<file path="src/rtl/sort_pkg.sv">
// Shared definitions for the sorter family: merge direction constants and merge FSM states.
package sort_pkg;

    localparam int unsigned DIR_ASC  = 0;
    localparam int unsigned DIR_DESC = 1;

    typedef enum logic [1:0] {
        MERGE   = 2'd0,
        DRAIN_A = 2'd1,
        DRAIN_B = 2'd2
    } merge_state_t;

endpackage

</file>
<file path="src/rtl/merge_select.sv">
// Two-way merge selector: picks which input feeds the output given the merge state.
// Ties favour A so the merge is stable with respect to A.
module merge_select
    import sort_pkg::*;
#(
    parameter int unsigned VALUE_BITS = 8,
    parameter int unsigned DIRECTION  = DIR_ASC
) (
    input  merge_state_t          state,
    input  logic [VALUE_BITS-1:0] a_data,
    input  logic [VALUE_BITS-1:0] b_data,
    output logic                  select_a,
    output logic [VALUE_BITS-1:0] sel_data
);

    logic a_first;

    always_comb begin
        if (DIRECTION == DIR_DESC) begin
            a_first = (a_data >= b_data);
        end else begin
            a_first = (a_data <= b_data);
        end
    end

    always_comb begin
        select_a = 1'b0;
        case (state)
            MERGE:   select_a = a_first;
            DRAIN_A: select_a = 1'b1;
            default: select_a = 1'b0;
        endcase
    end

    assign sel_data = select_a ? a_data : b_data;

endmodule

</file>
<file path="src/rtl/sorted_run_merger.sv">
// Streaming merge of two sorted runs of SIZE values into one sorted run of 2*SIZE values,
// with a registered valid/ready output and out_last on the final element of each run pair.
module sorted_run_merger
    import sort_pkg::*;
#(
    parameter int unsigned VALUE_BITS = 8,
    parameter int unsigned DEPTH      = 4,
    parameter int unsigned DIRECTION  = DIR_ASC,
    parameter int unsigned SIZE       = 1 << DEPTH
) (
    input  logic                  clk,
    input  logic                  rst,
    input  logic                  a_valid,
    output logic                  a_ready,
    input  logic [VALUE_BITS-1:0] a_data,
    input  logic                  b_valid,
    output logic                  b_ready,
    input  logic [VALUE_BITS-1:0] b_data,
    output logic                  out_valid,
    input  logic                  out_ready,
    output logic [VALUE_BITS-1:0] out_data,
    output logic                  out_last
);

    localparam int unsigned      CNT_W    = DEPTH + 1;
    localparam int unsigned      SUM_W    = DEPTH + 2;
    localparam logic [CNT_W-1:0] RUN_LEN  = CNT_W'(SIZE);
    localparam logic [SUM_W-1:0] LAST_IDX = SUM_W'(2 * SIZE - 1);

    merge_state_t          state;
    merge_state_t          state_nxt;
    logic [CNT_W-1:0]      cnt_a;
    logic [CNT_W-1:0]      cnt_b;
    logic [CNT_W-1:0]      cnt_a_nxt;
    logic [CNT_W-1:0]      cnt_b_nxt;
    logic                  select_a;
    logic [VALUE_BITS-1:0] sel_data;
    logic                  src_valid;
    logic                  adv;
    logic                  consume;
    logic                  last_consume;

    merge_select #(
        .VALUE_BITS (VALUE_BITS),
        .DIRECTION  (DIRECTION)
    ) u_merge_select (
        .state    (state),
        .a_data   (a_data),
        .b_data   (b_data),
        .select_a (select_a),
        .sel_data (sel_data)
    );

    assign adv = !out_valid || out_ready;

    // While draining, the exhausted port's valid is ignored.
    always_comb begin
        src_valid = 1'b0;
        case (state)
            MERGE:   src_valid = a_valid && b_valid;
            DRAIN_A: src_valid = a_valid;
            default: src_valid = b_valid;
        endcase
    end

    assign consume      = adv && src_valid && !rst;
    assign last_consume = consume && ((SUM_W'(cnt_a) + SUM_W'(cnt_b)) == LAST_IDX);

    // State register
    always_ff @(posedge clk or posedge rst) begin
        if (rst) begin
            state <= MERGE;
        end else begin
            state <= state_nxt;
        end
    end

    // Next state, together with the post-consume counter values it depends on
    always_comb begin
        state_nxt = state;
        cnt_a_nxt = cnt_a;
        cnt_b_nxt = cnt_b;
        if (consume) begin
            if (last_consume) begin
                cnt_a_nxt = '0;
                cnt_b_nxt = '0;
                state_nxt = MERGE;
            end else begin
                if (select_a) begin
                    cnt_a_nxt = cnt_a + CNT_W'(1);
                end else begin
                    cnt_b_nxt = cnt_b + CNT_W'(1);
                end
                if (cnt_a_nxt == RUN_LEN) begin
                    state_nxt = DRAIN_B;
                end else if (cnt_b_nxt == RUN_LEN) begin
                    state_nxt = DRAIN_A;
                end else begin
                    state_nxt = MERGE;
                end
            end
        end
    end

    // Handshake outputs; combinational on valid by design
    always_comb begin
        a_ready = 1'b0;
        b_ready = 1'b0;
        if (consume) begin
            a_ready = select_a;
            b_ready = !select_a;
        end
    end

    always_ff @(posedge clk or posedge rst) begin
        if (rst) begin
            cnt_a <= '0;
            cnt_b <= '0;
        end else begin
            cnt_a <= cnt_a_nxt;
            cnt_b <= cnt_b_nxt;
        end
    end

    // Output register holds its contents while the downstream stalls
    always_ff @(posedge clk or posedge rst) begin
        if (rst) begin
            out_valid <= 1'b0;
            out_data  <= '0;
            out_last  <= 1'b0;
        end else if (adv) begin
            out_valid <= consume;
            if (consume) begin
                out_data <= sel_data;
                out_last <= last_consume;
            end
        end
    end

endmodule

</file>
<file path="config.mk">
export PLATFORM = ihp-sg13g2
export DESIGN_NAME = sorted_run_merger
export DESIGN_NICKNAME = d
export VERILOG_FILES = /design/src/rtl/sort_pkg.sv /design/src/rtl/merge_select.sv /design/src/rtl/sorted_run_merger.sv
export SDC_FILE = /design/constraint.sdc
export NUM_CORES = 1
export LEC_CHECK = 0
export ABC_AREA = 1
export BUFFER_PORTS_ARGS = -buffer_cell sg13g2_buf_2
export CORE_MARGIN = 17
export CORE_UTILIZATION = 60
export CTS_CLUSTER_SIZE = 8
export DETAILED_ROUTE_END_ITERATION = 12
export HOLD_SLACK_MARGIN = 0.06
export PLACE_DENSITY_LB_ADDON = 0.2
export REMOVE_ABC_BUFFERS = 1
export SYNTH_ARGS = -nofsm -noshare
export SYNTH_HDL_FRONTEND = slang
export SYNTH_HIERARCHICAL = 1
export SYNTH_SLANG_ARGS = --single-unit
</file>
<file path="constraint.sdc">
create_clock -name clk -period 3.18 [get_ports clk]
set_clock_uncertainty 0.1 [all_clocks]
set_input_delay 0.477 -clock clk [delete_from_list [all_inputs] [get_ports clk]]
set_output_delay 0.477 -clock clk [all_outputs]
set_load 0.005 [all_outputs]
</file>
After elaboration in Yosys (flattened, before gate mapping)
Cells that the tools add are included.
Word-level totals
  bits in registers: 22
  input port bits: 21
  output and inout port bits: 12
  logic and storage cells: 40
Operators by class
  order comparisons: 1
  multiplexer cells: 16
  add/sub/neg operators: 3
  reduce and logical (&&, ||, !) cells: 10
  equal/unequal tests: 4
Operators by type and width (number)
  $mux W5: 8
  $add A5 B1 Y5 const B: 2
  $eq A5 B5 Y1 const B: 2
  $le A8 B8 Y1: 1
  $mux W8: 1
  $add A5 B5 Y6: 1
  $eq A6 B5 Y1 const B: 1
  $logic_and A1 B1 Y1: 4
  $mux W2: 2
  $pmux W1 S2: 2
  $logic_not A1 Y1: 3
  $mux W1: 3
  $eq A2 B1 Y1 const B: 1
  $logic_not A2 Y1: 1
  $reduce_and A2 Y1: 1
  $logic_or A1 B1 Y1: 1

Longest topological paths before layout
  depth in word-level cells: 11
  gate-level depth with buffers: 20
  depth with buffers taken out: 20

Hierarchy
Netlist, hierarchy kept.
By module, submodules not included
  sorted_run_merger: instances 1, sequential area each 1077.8 um2, area each 2059.3 um2, cells an instance 121
  merge_select: instances 1, sequential area each 0.0 um2, area each 567.9 um2, cells an instance 68

Least setup slack after synthesis
OpenSTA, ideal clock, no wires.
  path type: input to register
  from: in b_data[4]
  to: reg state[1]
  library setup time: 0.117 ns
  cell stages on the path: 18
  setup slack: 1.213 ns
  data required time: 2.963 ns
  arrival: 1.750 ns
  path buffers: 0
  cell sequence: inv_2 nand2_2 o21ai_1 nand2_1 nor2b_1 nand2_1 nand2_2 nand2_2 nand2_2 nand2_2 inv_1 nand3_1 nor2b_1 nand2_1 xnor2_1 nor2b_1 nand2_1 nand2_1
Between the ends
  cells in the longest elaborated chain, start to end: 8
RTL lines
  start: declaration: line sorted_run_merger.sv:18  | input logic [VALUE_BITS-1:0] b_data,
  $le A8 B8 Y1: line merge_select.sv:22  | a_first = (a_data <= b_data);
  $pmux W1 S2: line merge_select.sv:28  | case (state)
  via select_a: line sorted_run_merger.sv:36  | logic select_a;
  $mux W5: line sorted_run_merger.sv:89  | if (select_a) begin
  $mux W5: line sorted_run_merger.sv:84  | if (last_consume) begin
  $mux W5: line sorted_run_merger.sv:83  | if (consume) begin
  $eq A5 B5 Y1: line sorted_run_merger.sv:94  | if (cnt_a_nxt == RUN_LEN) begin
  $mux W2: line sorted_run_merger.sv:94
  $mux W2: line sorted_run_merger.sv:84
  end signal: assignment: line sorted_run_merger.sv:74  | state <= state_nxt;
  end: declaration: line sorted_run_merger.sv:30  | merge_state_t state;
The timed path passes the listed nets, and every way through them passes these cells. The select of a mux whose other input is x is not followed.
A chain may end at the register's enable or synchronous reset.

Worst setup path after layout
  from: in b_data[3]
  to: out a_ready
Between the ends
  cells in the longest elaborated chain, start to end: 3
RTL lines
  $le A8 B8 Y1: line merge_select.sv:22
  $pmux W1 S2: line merge_select.sv:28
  via select_a: line sorted_run_merger.sv:36
  $mux W1: line sorted_run_merger.sv:109  | if (consume) begin
  end: declaration: line sorted_run_merger.sv:14  | output logic a_ready,
The timed path passes the listed nets, and every way through them passes these cells.

==> flow_summary.ini <==
[power]
design_power_total_mw = 1.02
power.leakage_nw = 94.0
p_per_area_mw_per_mm2 = 340
vdd_ir_drop_max_mv = 2.64

[route]
detailroute.via_count = 1296
route.layer.metal2.wl_um = 2460
drt_iter0_markers = 89
detail_route.drc_violations = 0
final_antenna_net_count = 0
routed-wl-metal3_um = 1900
firstDrtPassIters = 4
avgViaCountPerCell = 5.51
routedWlPerCell_um = 19.6
metal4WireLength_um = 228
postRouteWirelength_um = 4600

[synthesis]
syn_avg_cell_area_um2 = 13.9
netlist-cell-type-count = 22
ys_warns = 4
netlist.top_cell.by_area = sg13g2_dfrbpq_1
synth.yosys.seq_area_share = 0.410
synth.cell_area_mm2 = 0.00263
seq_cells_post_synth = 22
netlist.area_leader.share = 0.410
synth_area_leaders = sg13g2_dfrbpq_1, sg13g2_nand2_1, sg13g2_mux2_1
ys_dominant_reg_cell = sg13g2_dfrbpq_1
post_synth_inst_count = 189

[clocking]
clock_tree.root_cell = sg13g2_buf_2
cts_repair_resize_count = 0
cts-htree-levels = 2
clk_latency_ns = 0.20
cts_tree = built
clkSinkCount = 22
clockBufferDepth = 2
cts.hold.buffers_added = 0
clk_pin_slew_worst_paths_ns = 0.06
numCtsBuffers = 5
cts_post_setup_buffers_inserted = 0

[floorplan]
floorplan.core_area_mm2 = 0.00423
tapcell.inserted = 0
initial_utilization = 0.622
die-height_um = 100
fp.dieW_um = 100
row_count = 17
pin_count = 33
dieArea_mm2 = 0.0100

[worst_setup_path]
startpoint_type = primary input
worstPathMaxFanout = 7
worst_ep_arrival_time_ns = 1.41
timing_worst_setup_path_type = primary input to primary output
critical-path-max-stage-delay_ns = 0.13
reg2reg_from = state[1]
ff2ff_setup_slack_ns = 1.55
worst_path_bufs_invs = 5
cpLargestDelayFamily = simple AND/OR/NAND/NOR gates
cp_cell_sequence = buf_2 -> inv_2 -> nand2_2 -> nand2_1 -> nand2_1 -> nor2_1 -> nor2b_1 -> nand2_1 -> nand2_2 -> nand2_2 -> nand2_2 -> nand2_2 -> inv_1 -> inv_1 -> nor2_1 -> buf_2
timing.reg2reg.worst_path_depth = 9
worstSetupEndpointType = primary output
most_common_cell_type_on_the_critical_path = sg13g2_nand2_2
crit_required_ns = 2.60
critical_path.reg2reg.endpoint = state[0]
critical-path-slowest-cell = sg13g2_inv_1

[timing]
slew_viol_final = 0
transition_at_the_pin_with_the_smallest_max_transition_slack_ns = 0.542
finalCritPeriodShare = 0.626
period_minus_slack_ns = 1.99
grt_setup_unrepaired = false
max-slew-margin-rel = 0.784
post-route-worst-setup-slack_ns = 1.19
tns_ns = 0
final_hold_viol_count = 0
max_freq_mhz = 502
setup_viol_count_final = 0
fanout_violations = 0

[finish]
filler_cell_count = 211
nNetsFinal = 256
drive_gt1_frac = 0.255
area.growth.synth_to_final_pct = 14.6
antenna_cells_inserted = 0
post-route-util = 0.712

[global_route]
first_global_vias = 1342
grt_first_pass_wirelength_um = 7690
grt-ovfl-total = 0
gr-usage-all-layers = 0.0709
number_of_antenna_violations_at_the_first_check_in_global_routing = 0
metal4_usage = 0.00451
grt.busiest_layer = Metal2
groute.layer.metal2.usage = 0.190
globalRoutemetal3Util = 0.101
grt_start_max_net_pins = 9

[status]
result_of_the_run = finished clean

[worst_hold_path]
worstHoldEndpoint = out_last
worstHoldPathType = flop to flop
timing.hold.worst_path_depth = 2
min-delay-start = out_last

[place]
detailed_place_hpwl_um = 3750
post_place_setup_slack_ns = 1.10
routabilityCongestion = 0.463
port_buffers = 32

[flow_run]
max_cap_viol_count = 0
-- worst min-delay path, stage by stage (launching register included) --
cell and delay (ns):
sg13g2_dfrbpq_1 0.19, sg13g2_inv_1 0.03, sg13g2_a21oi_1 0.05
-- through the flow --
stage	area, um^2	std cells	hold WS, ns
after floorplan	2600	187	0.173
after global placement	2950	228	0.184
after detailed placement	2950	228	0.194
after CTS	3010	235	0.212
after global routing	3010	235	0.226
final	3010	235	0.208
-- metal layers --
| layer | part of all wire | vias up |
|---|---|---|
| Metal2 | 0.54 | 547 |
| Metal3 | 0.41 | 50 |
| Metal1 | - | 699 |
| Metal5 | 0 | - |
| Metal4 | 0.050 | 0 |
-- layout by cell type (no fill, tap or decap) --
cell type,synthesis,routed
sg13g2_inv_2,5,5
sg13g2_nand2_2,10,10
sg13g2_nor2_1,9,9
sg13g2_mux2_1,8,8
sg13g2_buf_2,0,37
sg13g2_a22oi_1,1,1
sg13g2_inv_1,19,21
sg13g2_nand2b_2,1,1
sg13g2_inv_4,2,2
sg13g2_dfrbpq_1,22,22
sg13g2_buf_1,0,9
sg13g2_inv_8,1,1
sg13g2_xnor2_1,8,8
sg13g2_nor2_2,3,3
sg13g2_o21ai_1,10,10
sg13g2_nor2b_2,1,1
sg13g2_nand3_1,15,15
sg13g2_a21oi_1,3,3
sg13g2_nand2_1,48,48
sg13g2_nor2b_1,6,6
sg13g2_xor2_1,7,7
sg13g2_nand2b_1,6,6
sg13g2_nand4_1,2,2
-- cell families (layout without fill, tap and decap cells) --
| kind of cell | Yosys count | count (layout) | synth area share |
|---|---|---|---|
| xor gates and xnor gates | 15 | 15 | 0.0829 |
| buffers and inverters | 29 | 75 | 0.0794 |
| AOI/OAI and AO/OA | 14 | 14 | 0.0490 |
| muxes | 8 | 8 | 0.0552 |
| and+or+nand+nor | 101 | 101 | 0.323 |
| DFF | 22 | 22 | 0.410 |
-- layout make-up --
| class | count | area (um^2) | share of cell area |
|---|---|---|---|
| clock buffer | 5 | 45.4 | 0.0151 |
| clock inverter | 2 | 10.9 | 0.00362 |
| inverter | 27 | 180 | 0.0597 |
| multi-input combinational | 138 | 1340 | 0.445 |
| sequential | 22 | 1080 | 0.358 |
| timing repair buffer | 41 | 356 | 0.118 |
-- registers in the layout, indices dropped and copies added, names as in the netlist --
register	cells
out_valid	1
out_data	8
cnt_b	5
cnt_a	5
state	2
out_last	1
-- worst max path at each step --
stage,startpoint,endpoint,slack (ns),cells past startpoint
6_report,b_data[3],a_ready,1.19,16
5_1_grt,b_data[2],a_ready,1.08,16
4_1_cts,b_data[3],a_ready,1.18,16
3_5_place_dp,b_data[3],state[1],1.10,20
3_3_place_gp,a_data[3],state[1],1.17,18
2_1_floorplan,rst,a_ready,1.12,4
-- where the power goes --
part | switching, mW | total, mW | internal (mW)
clock network | 0.0588 | 0.0922 | 0.0333
logic | 0.166 | 0.339 | 0.174
registers | 0.0620 | 0.590 | 0.528
-- Yosys cell counts (5+ instances only) --
master           number
sg13g2_xor2_1         7
sg13g2_inv_1         19
sg13g2_mux2_1         8
sg13g2_nand2_2       10
sg13g2_nor2_1         9
sg13g2_xnor2_1        8
sg13g2_dfrbpq_1      22
sg13g2_inv_2          5
sg13g2_nand2_1       48
sg13g2_nand3_1       15
sg13g2_o21ai_1       10
sg13g2_nor2b_1        6
sg13g2_nand2b_1       6
No activity file was read; power rests on OpenSTA's default activity.
